[config.mk]
export PLATFORM = ihp-sg13g2
export DESIGN_NAME = store_buffer
export DESIGN_NICKNAME = d
export VERILOG_FILES = /design/src/rtl/pipeline_pkg.sv /design/src/rtl/sb_fwd_select.sv /design/src/rtl/store_buffer.sv
export SDC_FILE = /design/constraint.sdc
export NUM_CORES = 1
export LEC_CHECK = 0
export BUFFER_PORTS_ARGS = -buffer_cell sg13g2_buf_2
export CORE_MARGIN = 20
export CORE_UTILIZATION = 25
export CTS_CLUSTER_DIAMETER = 40
export CTS_CLUSTER_SIZE = 5
export DETAILED_ROUTE_END_ITERATION = 7
export REMOVE_ABC_BUFFERS = 1
export SYNTH_ARGS = -nofsm -noshare
export SYNTH_HDL_FRONTEND = slang
export SYNTH_SLANG_ARGS = --single-unit
[constraint.sdc]
create_clock -name clk -period 2.2 [get_ports clk]
set_input_delay 0.33 -clock clk [delete_from_list [all_inputs] [get_ports clk]]
set_output_delay 0.33 -clock clk [all_outputs]
set_load 0.01 [all_outputs]
[src/rtl/pipeline_pkg.sv]
// Shared pipeline definitions: store buffer default depth and the entry layout
// (word address plus store data).
package pipeline_pkg;

  localparam int SB_DEPTH = 4;

  typedef struct packed {
    logic [29:0] addr;
    logic [31:0] data;
  } sb_entry_t;

endpackage

[src/rtl/sb_fwd_select.sv]
// Youngest-match selector: finds the most recently enqueued valid entry whose
// word address matches the load address.
module sb_fwd_select
  import pipeline_pkg::*;
#(
  parameter int DEPTH = SB_DEPTH,
  parameter int PW    = $clog2(DEPTH)
) (
  input  sb_entry_t [DEPTH-1:0] entries_i,
  input  logic [DEPTH-1:0]      valid_i,
  input  logic [PW-1:0]         tail_i,
  input  logic [29:0]           addr_i,
  output logic                  hit_o,
  output logic [31:0]           data_o
);

  logic [PW-1:0] idx;

  // Walk from the oldest slot (tail-DEPTH) to the youngest (tail-1); the last
  // match seen wins, so the youngest matching store is forwarded.
  always_comb begin
    hit_o  = 1'b0;
    data_o = '0;
    idx    = '0;
    for (int k = DEPTH; k >= 1; k--) begin
      idx = tail_i - PW'(k);
      if (valid_i[idx] && (entries_i[idx].addr == addr_i)) begin
        hit_o  = 1'b1;
        data_o = entries_i[idx].data;
      end
    end
  end

endmodule

[src/rtl/store_buffer.sv]
// Store buffer between the MEM stage and data memory: queues stores, drains
// them in program order, and forwards buffered data to matching loads.
module store_buffer
  import pipeline_pkg::*;
#(
  parameter int DEPTH = SB_DEPTH
) (
  input  logic                     clk,
  input  logic                     reset,
  input  logic                     memwrite,
  input  logic                     memread,
  input  logic [31:0]              dataadr,
  input  logic [31:0]              writedata,
  output logic [31:0]              readdata,
  output logic                     stall,
  output logic                     fwd_hit,
  output logic                     mem_valid,
  output logic [31:0]              mem_addr,
  output logic [31:0]              mem_wdata,
  input  logic                     mem_ready,
  output logic [31:0]              rd_addr,
  input  logic [31:0]              rd_data,
  output logic [$clog2(DEPTH):0]   count
);

  localparam int PW = $clog2(DEPTH);
  localparam int CW = PW + 1;

  sb_entry_t [DEPTH-1:0] buf_q;
  logic [DEPTH-1:0]      valid_q, valid_d;
  logic [PW-1:0]         head_q, head_d;
  logic [PW-1:0]         tail_q, tail_d;
  logic [CW-1:0]         count_q, count_d;

  logic full, empty, enq, deq;
  logic sel_hit;
  logic [31:0] sel_data;
  logic unused_addr_lsb;

  assign unused_addr_lsb = ^dataadr[1:0];

  assign full  = (count_q == CW'(DEPTH));
  assign empty = (count_q == '0);
  assign enq   = memwrite & ~full;
  assign deq   = ~empty & mem_ready;

  // Outputs are forced quiet while reset is asserted so the pipeline never
  // sees a stale drain, stall or forward during the flush cycle.
  assign stall     = memwrite & full & ~reset;
  assign mem_valid = ~empty & ~reset;
  assign mem_addr  = {buf_q[head_q].addr, 2'b00};
  assign mem_wdata = buf_q[head_q].data;
  assign count     = count_q;
  assign rd_addr   = dataadr;

  sb_fwd_select #(
    .DEPTH (DEPTH)
  ) u_fwd (
    .entries_i (buf_q),
    .valid_i   (valid_q),
    .tail_i    (tail_q),
    .addr_i    (dataadr[31:2]),
    .hit_o     (sel_hit),
    .data_o    (sel_data)
  );

  assign fwd_hit  = memread & sel_hit & ~reset;
  assign readdata = fwd_hit ? sel_data : rd_data;

  // Enqueue and dequeue never touch the same slot: enqueue is blocked when
  // full, and dequeue is blocked when empty.
  always_comb begin
    valid_d = valid_q;
    head_d  = head_q;
    tail_d  = tail_q;
    if (enq) begin
      valid_d[tail_q] = 1'b1;
      tail_d          = tail_q + 1'b1;
    end
    if (deq) begin
      valid_d[head_q] = 1'b0;
      head_d          = head_q + 1'b1;
    end
    count_d = count_q + CW'(enq) - CW'(deq);
  end

  always_ff @(posedge clk) begin
    if (reset) begin
      valid_q <= '0;
      head_q  <= '0;
      tail_q  <= '0;
      count_q <= '0;
    end else begin
      valid_q <= valid_d;
      head_q  <= head_d;
      tail_q  <= tail_d;
      count_q <= count_d;
    end
  end

  always_ff @(posedge clk) begin
    if (enq) begin
      buf_q[tail_q] <= '{addr: dataadr[31:2], data: writedata};
    end
  end

endmodule

## After elaboration in Yosys (flattened, before gate mapping)

Cells that the tools add are included.

| operators by class | value |
|---|---|
| order comparisons | 7 |
| multiplexer cells | 36 |
| $add $sub $neg | 7 |
| bitwise operators | 13 |
| eq/ne operators | 5 |
| reduce and logical (&&, ||, !) cells | 7 |

Operator list:

| kind | count |
|---|---|
| 62-bit binary-select mux with 2-bit select | 5 |
| 62-bit two-way mux | 6 |
| 248-bit bitwise mux | 1 |
| 32-bit two-way mux | 5 |
| 62-bit demux with 2-bit select | 1 |
| 30-bit equality test | 4 |
| 2-bit by 3-bit < comparator with 1-bit output, second input constant | 5 |
| 1-bit two-way mux | 10 |
| 1-bit binary-select mux with 2-bit select | 4 |
| 4-bit two-way mux | 2 |
| 1-bit bitwise AND | 7 |
| 1-bit logical AND | 6 |
| 2-bit by 1-bit adder with 2-bit output, second input constant | 2 |
| 4-bit bitwise AND | 1 |
| 1-bit demux with 2-bit select | 2 |
| 2-bit by 1-bit greater-or-equal comparator with 1-bit output, second input constant | 2 |
| 4-bit inverter | 1 |
| 4-bit OR | 1 |
| 2-bit subtractor, second input constant | 2 |
| 3-bit by 1-bit adder with 3-bit output | 1 |
| 3-bit equality test, second input constant | 1 |
| 3-bit zero test | 1 |
| 1-bit inverter | 3 |
| 3-bit by 1-bit subtractor with 3-bit output | 1 |
| 2-bit by 1-bit subtractor with 2-bit output, second input constant | 1 |

| word-level totals | value |
|---|---|
| input port bits | 101 |
| register bits | 259 |
| word-level logic and storage cells | 87 |

## Depth between registers and ports, before layout

Gate-level depths: netlist of the first run.

| logic depth | value |
|---|---|
| depth after elaboration | 11 |
| depth in mapped cells | 17 |
| mapped depth without buffers | 9 |

## Hierarchy

From an unflattened synthesis of the first run, not the netlist that was laid out.

| unflattened totals | value |
|---|---|
| cell total of the unflattened synthesis | 1,899 |
| area, all modules | 38,268.8 um2 |

Modules (own cells, without submodules):

| module | cells an instance | area an instance (um2) | instances | seq. area each (um2) |
|---|---|---|---|---|
| store_buffer | 754 | 22,008.7 | 1 | 12,688.1 |
| sb_fwd_select | 1,145 | 16,260.2 | 1 | 0.0 |

## Worst setup path after synthesis of the first run

Ideal clock, no wire load.

| timing path | value |
|---|---|
| path kind | register to output |
| start point | reg tail_q[0] |
| end point | out readdata[14] |
| buffers on the path | 6 |
| cell stages (with the launch flop) | 16 |
| path slack | 0.025 ns |
| arrival time | 1.845 ns |
| data required time | 1.870 ns |
| path through | dfrbpq_1 buf_16 buf_8 buf_8 mux4_1 xnor2_1 nand4_1 nor4_1 nand4_1 or3_1 nand4_1 buf_8 buf_16 buf_16 nor2b_2 a21o_1 |

| between the ends | value |
|---|---|
| longest elaborated chain between the ends | 11 |
| elaborated cells between the ends (all ways) | 38 |
| those cells by class | add/sub (3); eq/ne (4); mux (25); bitwise (2); reduce/logical (4) |

Ends and longest elaborated chain:

| item | line | source |
|---|---|---|
| start: declaration | store_buffer.sv:32 | `logic [PW-1:0] tail_q, tail_d;` |
| start signal: assignment | store_buffer.sv:96 | `tail_q <= tail_d;` |
| 2-bit subtractor or 62-bit binary-select mux with 2-bit select (tied branches) | sb_fwd_select.sv:26, sb_fwd_select.sv:27, sb_fwd_select.sv:29 |  |
| 62-bit binary-select mux with 2-bit select or 62-bit two-way mux (tied branches) | sb_fwd_select.sv:27, sb_fwd_select.sv:29 |  |
| 62-bit two-way mux (not written as such) or 30-bit equality test (tied branches) | sb_fwd_select.sv:29, sb_fwd_select.sv:27 |  |
| 30-bit equality test or 1-bit logical AND (tied branches) | sb_fwd_select.sv:27 | `if (valid_i[idx] && (entries_i[idx].addr == addr_i)) begin` |
| 1-bit logical AND or 1-bit two-way mux (tied branches) | sb_fwd_select.sv:27 |  |
| 1-bit two-way mux (3 in series) | sb_fwd_select.sv:27 |  |
| 1-bit bitwise AND (2 in series) | store_buffer.sv:67 | `assign fwd_hit = memread & sel_hit & ~reset;` |
| 32-bit two-way mux (*) | store_buffer.sv:68 | `assign readdata = fwd_hit ? sel_data : rd_data;` |
| end: declaration | store_buffer.sv:14 | `output logic [31:0] readdata,` |

Every way passes the cells marked *; elsewhere a longest branch is shown, timed or not. The select of a mux whose other input is x is not followed.

## Final worst setup path of the first run

| timing path | value |
|---|---|
| start point | reg tail_q[0] |
| end point | out readdata[15] |

Same word-level chain as after synthesis.

==> results.py, run 1 <==
metrics = {
    "grt": {
        "antenna_found_initial": 0,
        "grt_pass1_vias": 20500,
        "grt_usage_pct": 7.47,
        "grt_pass1_wl_mm": 159,
        "overflow": 0,
        "grt_max_degree": 17,
    },
    "setup_path": {
        "crit_fanout": 8,
        "slowest_stage": "nand4_1",
        "critical_path_arrival_ps": 2700,
        "crit_buf_inv": 8,
        "crit_type": "flop to primary output",
        "slowest_delay_ps": 270,
        "r2r_setup_slack_ps": 250,
        "crit_required_ps": 1870,
        "cpLargestDelayFamily": "buffers and inverters",
        "endpoint_kind": "primary output",
        "crit_chain": "buf_8 > buf_16 > buf_2 > buf_2 > mux2_2 > xnor2_1 > nand4_1 > mux2_1 > nand3b_1 > buf_1 > nor3_2 > buf_8 > buf_8 > nand4_1 > nand4_1 > a21o_1 > buf_2",
        "worstSetupStartpointType": "flop",
    },
    "drt": {
        "drt-wirelength-per-cell_um": 33.9,
        "via_count": 19400,
        "ant_nets": 0,
        "metal2_length_mm": 55.0,
        "firstDrtPassIters": 4,
        "wl_metal3_mm": 50.9,
        "wl_metal4_mm": 3.53,
        "viasPerCell": 5.99,
        "dr.first_iter.drc_count": 1054,
        "maxUsedRoutingLayer": "Metal5",
        "wl_mm": 110,
        "route.detailed.drc": 0,
    },
    "timing": {
        "worst_slew_pin_slew_ps": 436,
        "rsz0062_at_grt": "yes",
        "hold_viol": 0,
        "max_freq_ghz": 0.330,
        "worst_slack_ps": -829,
        "min_period_ps": 3030,
        "slew_violations": 0,
        "drv_fanout": 1,
        "finalCritPeriodShare_pct": 138,
        "skew_ps": 9.77,
        "final-setup-viol-count": 33,
        "slew_headroom_pct": 82.6,
        "setup_tns_ps": -26070,
    },
    "pwr": {
        "swShare_pct": 27.0,
        "pwr-share-clk_pct": 30.0,
        "internal-power_mw": 18.7,
        "leakage_nw": 6620,
        "combPwrFrac_pct": 33.1,
        "power_density_nw_per_um2": 502,
        "p_sw_mw": 6.91,
        "pwr-share-seq_pct": 36.8,
        "vdd_drop_max_mv": 48.3,
    },
    "synth": {
        "synth.distinct_cells": 38,
        "synth_warnings": 1,
        "synthFlopType": "dfrbpq_1",
        "netlist_area_um2": 38400,
        "yosysSeqAreaShare_pct": 33.0,
        "synth-seq-cells": 259,
        "syn_inst": 2207,
        "syn_avg_cell_area_um2": 17.4,
    },
    "floorplanning": {
        "taps": 0,
        "start_util_pct": 25.4,
        "die_w_um": 432,
        "die_area_um2": 187000,
        "rows": 102,
        "core_area_um2": 151000,
        "dieHeight_um": 432,
        "num_io_pins": 235,
    },
    "layout": {
        "n_antenna_cell": 0,
        "nNetsFinal": 3307,
        "post-route-util_pct": 33.7,
        "drive_gt1_share_pct": 18.9,
        "fin_area_um2": 50900,
        "syn_to_final_growth_pct": 32.6,
    },
    "cts": {
        "h-tree-depth": 4,
        "cts_tree": "built",
        "cts_hold_buf": 0,
        "cts.sinks": 259,
        "ctsLongestPathBuffers": 3,
        "path_clk_slew_ps": 20,
        "numCtsBuffers": 79,
        "clock-root-buffer": "buf_16",
        "clock_latency_ps": 320,
    },
    "placement": {
        "place_ws_ps": -866,
        "portBuffers": 228,
        "detailed_place_hpwl_mm": 90.9,
        "place.gp.congestion": 0.582,
        "placed_cell_area_um2": 45800,
    },
    "status": {
        "violations": "fanout limit, setup timing",
        "run_status": "finished with violations",
    },
    "job": {
        "drv_cap": 0,
    },
    "worst_hold_path": {
        "hp-class": "primary input to flop",
    },
}
==> layout by cell type (no fill, tap or decap), types with 13 or more instances in the layout <==
master / Yosys / final
inv_1: 70 / 83
or2_1: 18 / 18
a21o_1: 37 / 36
a22oi_1: 25 / 25
and2_1: 98 / 98
nand3_1: 13 / 13
nand2_1: 112 / 111
buf_8: 18 / 67
nand4_1: 151 / 151
tiehi: 1 / 259
nor2b_2: 22 / 24
dfrbpq_1: 259 / 258
buf_4: 18 / 36
mux2_1: 510 / 508
mux4_1: 83 / 83
nand2b_1: 13 / 13
nor2_1: 55 / 55
a21oi_1: 93 / 87
buf_1: 200 / 502
nor3_1: 23 / 20
nor4_1: 20 / 13
nor2b_1: 17 / 15
o21ai_1: 157 / 157
xnor2_1: 84 / 84
buf_2: 60 / 347
buf_16: 10 / 101
==> power groups by stage <==
stage,registers (mW),clock network (mW),logic (mW)
floorplan,9.50,0,5.91
global placement,9.40,0,8.18
detailed placement,9.45,0,8.28
CTS,9.41,7.72,8.41
global route,9.58,7.96,9.16
finish,9.42,7.68,8.47
==> cells in the mapped netlist, types with 5 or more instances <==
cell type    n  area share (%)
buf_8       18             1.1
or3_1        5            0.17
nand4_1    151             4.3
mux2_1     510              24
buf_16      10             1.2
nand2b_1    13            0.31
or2_1       18            0.43
buf_1      200             3.8
a221oi_1    11            0.42
buf_2       60             1.4
buf_4       18            0.68
nor4_1      20            0.57
a22oi_1     25            0.71
nand2_1    112             2.1
and2_1      98             2.3
inv_1       70            0.99
and3_1       5            0.17
a21oi_1     93             2.2
dfrbpq_1   259              33
nor2b_2     22            0.73
mux4_1      83             8.2
a21o_1      37             1.2
nor2b_1     17            0.40
nor2_1      55             1.0
nand3_1     13            0.31
xnor2_1     84             3.2
o21ai_1    157             3.7
nor3_1      23            0.54
==> state kept, by name (all words and copies together), names as in the netlist <==
register	count
count	3
tail_q	2
head_q	2
buf_q	248
valid_q	4
==> metal layers <==
layer   up-vias  global-route usage [%]
Metal5        -                  0.0219
Metal4       23                  0.0987
Metal3      535                    12.8
Metal2     8822                    17.4
Metal1     9989                       -
==> metrics by stage <==
stage | total power, mW | instances | hold slack [ps]
global route | 26.7 | 3235 | 159
CTS | 25.5 | 3221 | 149
finish | 25.6 | 3235 | 192
global placement | 17.6 | 3098 | 300
floorplan | 15.4 | 2160 | 282
detailed placement | 17.7 | 3099 | 306
==> final cells by class <==
type / instances / area (um^2)
Sequential cell: 259 / 12700
Clock buffer: 88 / 3840
Fill cell: 9775 / 100000
Timing Repair Buffer: 965 / 9640
Inverter: 72 / 397
Clock inverter: 22 / 134
Tie cell: 261 / 1890
Multi-Input combinational cell: 1568 / 22300
==> worst paths after layout <==
check / cells after the start / end / startpoint
setup reg to reg: 9 / buf_q[34] / tail_q[0]
hold reg to reg: 2 / buf_q[230] / buf_q[230]
setup / recovery: 17 / readdata[15] / tail_q[0]
hold / removal: 2 / count[2] / mem_ready
==> cell families (layout without fill, tap and decap cells) <==
family / count (synthesis) / after routing / share of synthesized area, %
other: 2 / 261 / 0.0378
AO/OA/AOI/OAI: 323 / 323 / 8.25
multiplexers: 595 / 595 / 32.4
AND/OR/NAND/NOR: 562 / 562 / 13.7
flip-flops: 259 / 259 / 33.0
buffers and inverters: 378 / 1147 / 9.19
XOR/XNOR: 88 / 88 / 3.33
==> timing repair <==
item / in CTS / in global routing
setup endpoints to repair: 33 / 33
setup buffers: 15 / 16
pin swaps: 61 / 50
resized for setup: 75 / 41
Power figures use the tool's default switching activity.
==> run 2, diff against run 1 <==
--- a/config.mk
+++ b/config.mk
@@ -7,7 +7,7 @@
 export LEC_CHECK = 0
 export BUFFER_PORTS_ARGS = -buffer_cell sg13g2_buf_2
 export CORE_MARGIN = 20
-export CORE_UTILIZATION = 25
+export CORE_UTILIZATION = 29
 export CTS_CLUSTER_DIAMETER = 40
 export CTS_CLUSTER_SIZE = 5
 export DETAILED_ROUTE_END_ITERATION = 7
==> run 2 against run 1 <==
Effect of this change: the flow still finishes with violations (fanout limit, setup timing); non-clock buffer count down 9; global-route usage up 0.96 points; cell count up 0.43%; maximum frequency down 1.5%; critical path depth unchanged; via count up 1.0%.
==> results.py, run 2 (same netlist as run 1, synthesis figures left out) <==
metrics = {
    "timing": {
        "final-setup-viol-count": 33,
        "slew_headroom_pct": 84.9,
        "rsz0062_at_grt": "yes",
        "finalCritPeriodShare_pct": 140,
        "timing.hold.ws_ps": 170,
        "max_freq_ghz": 0.325,
        "worst_slew_pin_slew_ps": 378,
        "hold_viol": 0,
        "min_period_ps": 3070,
        "slew_violations": 0,
        "skew_ps": 9.99,
        "drv_fanout": 1,
        "worst_slack_ps": -875,
    },
    "status": {
        "run_status": "finished with violations",
        "violations": "fanout limit, setup timing",
    },
    "drt": {
        "route.detailed.drc": 0,
        "wl_metal4_mm": 3.27,
        "dr.first_iter.drc_count": 1139,
        "metal2_length_mm": 55.2,
        "drt-wirelength-per-cell_um": 33.6,
        "wl_metal3_mm": 50.3,
        "wl_mm": 109,
        "ant_nets": 0,
        "viasPerCell": 6.02,
        "via_count": 19600,
        "firstDrtPassIters": 7,
    },
    "layout": {
        "fin_area_um2": 51900,
        "largest_register_ffs": 248,
        "n_antenna_cell": 0,
        "drive_gt1_share_pct": 19.3,
        "largest_register": "buf_q",
        "post-route-util_pct": 39.7,
        "fillers": 7971,
        "nNetsFinal": 3301,
        "mostFrequentLayoutCell": "buf_1",
        "syn_to_final_growth_pct": 35.0,
        "layout_common_cells": "buf_1, mux2_1, buf_2, tiehi, dfrbpq_1",
    },
    "cts": {
        "numCtsBuffers": 82,
        "ctsLongestPathBuffers": 3,
        "h-tree-depth": 4,
        "path_clk_slew_ps": 20,
        "cts_tree": "built",
        "clock_latency_ps": 330,
        "cts.sinks": 259,
        "cts_hold_buf": 0,
        "clock-root-buffer": "buf_16",
    },
    "pwr": {
        "power_density_nw_per_um2": 518,
        "p_sw_mw": 7.20,
        "swShare_pct": 26.8,
        "internal-power_mw": 19.7,
        "combPwrFrac_pct": 31.3,
        "vdd_drop_max_mv": 7.78,
        "leakage_nw": 5330,
        "pwr-share-seq_pct": 35.3,
        "pwr-share-clk_pct": 33.3,
    },
    "floorplanning": {
        "rows": 95,
        "taps": 0,
        "die_area_um2": 163000,
        "dieHeight_um": 404,
        "start_util_pct": 29.4,
        "die_w_um": 404,
        "num_io_pins": 235,
        "core_area_um2": 130000,
    },
    "setup_path": {
        "crit_required_ps": 1870,
        "r2r_setup_slack_ps": 200,
        "slowest_stage": "dfrbpq_2",
        "crit_type": "flop to primary output",
        "critical_path_arrival_ps": 2740,
        "slowest_delay_ps": 230,
        "crit_fanout": 7,
        "cpLargestDelayFamily": "buffers and inverters",
        "worst-path-stages": 17,
        "worstRegToRegCells": 7,
        "crit_chain": "buf_16 > buf_16 > buf_1 > mux2_1 > buf_1 > xnor2_1 > nand2_1 > nor4_2 > a21o_1 > nand4_1 > buf_4 > buf_8 > buf_1 > nand4_1 > nand4_1 > a21o_1 > buf_2",
        "endpoint_kind": "primary output",
        "crit_buf_inv": 8,
        "worstSetupStartpointType": "flop",
    },
    "placement": {
        "detailed_place_hpwl_mm": 89.1,
        "portBuffers": 228,
        "placed_cell_area_um2": 45600,
        "place.gp.congestion": 0.593,
    },
    "worst_hold_path": {
        "hp-class": "primary input to flop",
        "hold_depth": 2,
    },
    "grt": {
        "grt_max_degree": 17,
        "grt_pass1_wl_mm": 158,
        "grt_usage_pct": 8.43,
        "antenna_found_initial": 0,
        "overflow": 0,
        "grt_pass1_vias": 20500,
    },
    "job": {
        "drv_cap": 0,
    },
}
[run 2: changes by cell type in the layout (fill, tap and decap cells not counted), sizes merged]
cell and change:
buf +6, inv +8
[run 2: worst register-to-register path, stage delays in order, from the launching register on]
cell and delay (ps):
dfrbpq_1 200, inv_2 140, buf_2 170, buf_1 230, nor3_1 310, buf_2 280
buf_1 320, mux2_1 240
[run 2: worst paths after layout]
path	start	endpoint
max	tail_q[0]	readdata[13]
min	mem_ready	count[2]
max reg2reg	tail_q[1]	buf_q[150]
min reg2reg	valid_q[0]	valid_q[0]
[run 2: power groups by stage]
stage	clock network, mW	registers (mW)	logic, mW
floorplan	0	9.50	5.91
global placement	0	9.45	8.10
detailed placement	0	9.51	8.19
CTS	8.97	9.48	8.35
global route	9.23	9.66	9.08
finish	8.95	9.49	8.42
[run 2: through the flow]
step	setup TNS, ps	power [mW]	worst slack [ps]	instances
after floorplan	-1739930	15.4	-7750	2160
after global placement	-16580	17.6	-545	3083
after global routing	-32890	28.0	-1070	3249
after CTS	-25950	26.8	-841	3236
final	-26640	26.9	-875	3249
after detailed placement	-17700	17.7	-613	3084
[run 2: area by class of cell]
cell class / count / area [um^2] / share of cell area [%]
clock inverters: 30 / 181 / 0.350
clock buffers: 103 / 4540 / 8.76
repair buffers: 956 / 9700 / 18.7
inverters: 72 / 396 / 0.763
multi-input cells: 1568 / 22500 / 43.3
tie cells: 261 / 1890 / 3.65
flip-flops and latches: 259 / 12700 / 24.5
[run 2: metal layers]
| layer | GRT usage [%] | part of all wire [%] |
|---|---|---|
| Metal5 | 0.0599 | 0.25 |
| Metal3 | 14.3 | 46 |
| Metal4 | 0.0690 | 3.0 |
| Metal2 | 19.7 | 51 |
[run 2: what timing repair did]
action	CTS	global route
pin swaps	68	51
endpoints found under the setup margin	33	33
setup buffers	24	13
gates resized for setup	72	80
cloned	0	0
==> run 3, diff against run 2 <==
--- a/config.mk
+++ b/config.mk
@@ -7,11 +7,12 @@
 export LEC_CHECK = 0
 export BUFFER_PORTS_ARGS = -buffer_cell sg13g2_buf_2
 export CORE_MARGIN = 20
-export CORE_UTILIZATION = 29
+export CORE_UTILIZATION = 35
 export CTS_CLUSTER_DIAMETER = 40
 export CTS_CLUSTER_SIZE = 5
 export DETAILED_ROUTE_END_ITERATION = 7
 export REMOVE_ABC_BUFFERS = 1
+export SKIP_LAST_GASP = 1
 export SYNTH_ARGS = -nofsm -noshare
 export SYNTH_HDL_FRONTEND = slang
 export SYNTH_SLANG_ARGS = --single-unit
==> run 3 against run 2 <==
Effect of this change: the run still ends with fanout limit, setup timing unresolved; highest routed layer unchanged; clock-buffer cell count is 6 higher; die area is 16% lower; utilization is 8.1 points higher; first-iteration DRC count is 23% higher; combinational power is 0.6% higher; register-to-register slack better by 210 ps; critical path depth is 1 lower; via count is 3.6% higher; maximum frequency is 0.42% lower; worst hold slack worse by 6.2 ps; worst setup slack worse by 13 ps.
==> results.py, run 3 (same netlist as run 1, synthesis figures left out) <==
metrics = {
    "layout": {
        "syn_to_final_growth_pct": 33.9,
        "largest_register": "buf_q",
        "drive_gt1_share_pct": 18.8,
        "fin_area_um2": 51400,
        "layout_common_cells": "buf_1, mux2_1, buf_2, tiehi, dfrbpq_1",
        "largest_register_ffs": 248,
        "n_antenna_cell": 0,
        "mostFrequentLayoutCell": "buf_1",
        "post-route-util_pct": 47.8,
        "final_cells": 3247,
        "nNetsFinal": 3299,
    },
    "worst_hold_path": {
        "min_from": "mem_ready",
        "hold_depth": 2,
        "holdPathEnd": "count[2]",
        "hp-class": "primary input to flop",
    },
    "drt": {
        "via_count": 20300,
        "route.detailed.drc": 0,
        "drt-wirelength-per-cell_um": 33.7,
        "viasPerCell": 6.24,
        "wl_mm": 110,
        "wl_metal4_mm": 5.46,
        "metal2_length_mm": 54.4,
        "dr.first_iter.drc_count": 1404,
        "wl_metal3_mm": 49.2,
        "firstDrtPassIters": 5,
        "ant_nets": 0,
    },
    "setup_path": {
        "critical_path_arrival_ps": 2760,
        "crit_required_ps": 1870,
        "endpoint_kind": "primary output",
        "r2r-start": "tail_q[1]",
        "r2r_setup_slack_ps": 410,
        "r2r_end": "buf_q[175]",
        "worstSetupStartpointType": "flop",
        "crit_type": "flop to primary output",
        "crit_fanout": 8,
        "worstRegToRegCells": 8,
    },
    "placement": {
        "detailed_place_hpwl_mm": 88.0,
        "dp_cells": 3081,
        "portBuffers": 228,
        "placed_cell_area_um2": 45400,
        "place.gp.congestion": 0.600,
        "place_ws_ps": -784,
    },
    "cts": {
        "cts.sinks": 259,
        "cts_tree": "built",
        "h-tree-depth": 4,
        "cts_hold_buf": 0,
        "clock-root-buffer": "buf_16",
        "clock_latency_ps": 340,
        "path_clk_slew_ps": 20,
        "ctsLongestPathBuffers": 3,
        "numCtsBuffers": 87,
    },
    "grt": {
        "antenna_found_initial": 0,
        "grt_usage_pct": 10.1,
        "grt_max_degree": 17,
        "overflow": 0,
        "grt_pass1_wl_mm": 158,
        "grt_pass1_vias": 20700,
    },
    "status": {
        "violations": "fanout limit, setup timing",
        "run_status": "finished with violations",
    },
    "timing": {
        "setup_tns_ps": -27480,
        "drv_fanout": 1,
        "finalCritPeriodShare_pct": 140,
        "timing.hold.ws_ps": 164,
        "worst_slew_pin_slew_ps": 475,
        "final-setup-viol-count": 33,
        "slew_headroom_pct": 81.1,
        "min_period_ps": 3090,
        "rsz0062_at_grt": "yes",
        "slew_violations": 0,
        "max_freq_ghz": 0.324,
        "worst_slack_ps": -888,
        "hold_viol": 0,
        "skew_ps": 16.1,
    },
    "pwr": {
        "swShare_pct": 26.8,
        "pwr-share-clk_pct": 33.9,
        "totalPowerFinal_mw": 27.1,
        "leakage_nw": 3920,
        "internal-power_mw": 19.8,
        "combPwrFrac_pct": 31.3,
        "power_density_nw_per_um2": 527,
        "pwr-share-seq_pct": 34.8,
        "p_sw_mw": 7.27,
        "vdd_drop_max_mv": 9.34,
    },
    "floorplanning": {
        "start_util_pct": 35.7,
        "die_area_um2": 138000,
        "taps": 0,
        "core_area_um2": 108000,
        "num_io_pins": 235,
        "die_w_um": 371,
        "dieHeight_um": 371,
        "rows": 86,
    },
    "job": {
        "drv_cap": 0,
    },
}
-- run 3: metal layers --
| layer | share of wire (%) | GRT usage (%) | vias up |
|---|---|---|---|
| Metal5 | 0.42 | 0.0370 | - |
| Metal4 | 5.0 | 0.573 | 42 |
| Metal3 | 45 | 16.6 | 808 |
| Metal2 | 50 | 23.9 | 9423 |
| Metal1 | - | - | 9999 |
-- run 3: how the worst max path moves through the flow --
| stage | start | endpoint | slack [ps] | depth (start not counted) |
|---|---|---|---|---|
| 3_3_place_gp | tail_q[0] | readdata[16] | -770 | 14 |
| 6_report | tail_q[0] | readdata[19] | -890 | 16 |
| 5_1_grt | tail_q[0] | readdata[23] | -1110 | 21 |
| 4_1_cts | tail_q[0] | readdata[19] | -860 | 16 |
| 3_5_place_dp | tail_q[0] | readdata[2] | -780 | 14 |
| 2_1_floorplan | tail_q[0] | readdata[10] | -7750 | 9 |
-- run 3: timing repair --
action / CTS / global route
pin swaps: 58 / 53
endpoints found under the setup margin: 33 / 33
setup buffers: 15 / 13
hold endpoints to repair: 0 / 0
resized for setup: 58 / 59
-- run 3: power by group through the flow --
stage | combinational (mW) | clock [mW] | sequential [mW]
finish | 8.47 | 9.19 | 9.44
detailed placement | 8.23 | 0 | 9.46
floorplan | 5.91 | 0 | 9.50
global route | 9.11 | 9.46 | 9.59
CTS | 8.38 | 9.22 | 9.43
global placement | 8.07 | 0 | 9.35
-- run 3: layout make-up --
| type | instances | area, um^2 |
|---|---|---|
| clock buffers | 109 | 4680 |
| clock inverters | 29 | 183 |
| fillers | 6150 | 56100 |
| inverters | 72 | 396 |
| multi-input cells | 1568 | 22400 |
| flip-flops and latches | 259 | 12700 |
| tie cells | 261 | 1890 |
| repair buffers | 949 | 9150 |
-- run 3: worst max-delay path, stage by stage (launching register included) --
cell and delay, ps:
dfrbpq_2 240, buf_8 120, buf_16 80, buf_8 70, mux2_2 190, mux2_1 130, xnor2_1 150, nor4_2 130
nand4_1 220, buf_2 140, buf_2 80, nor3_2 170, buf_2 180, nand4_1 140, nand4_1 80, a21o_1 170
buf_2 120
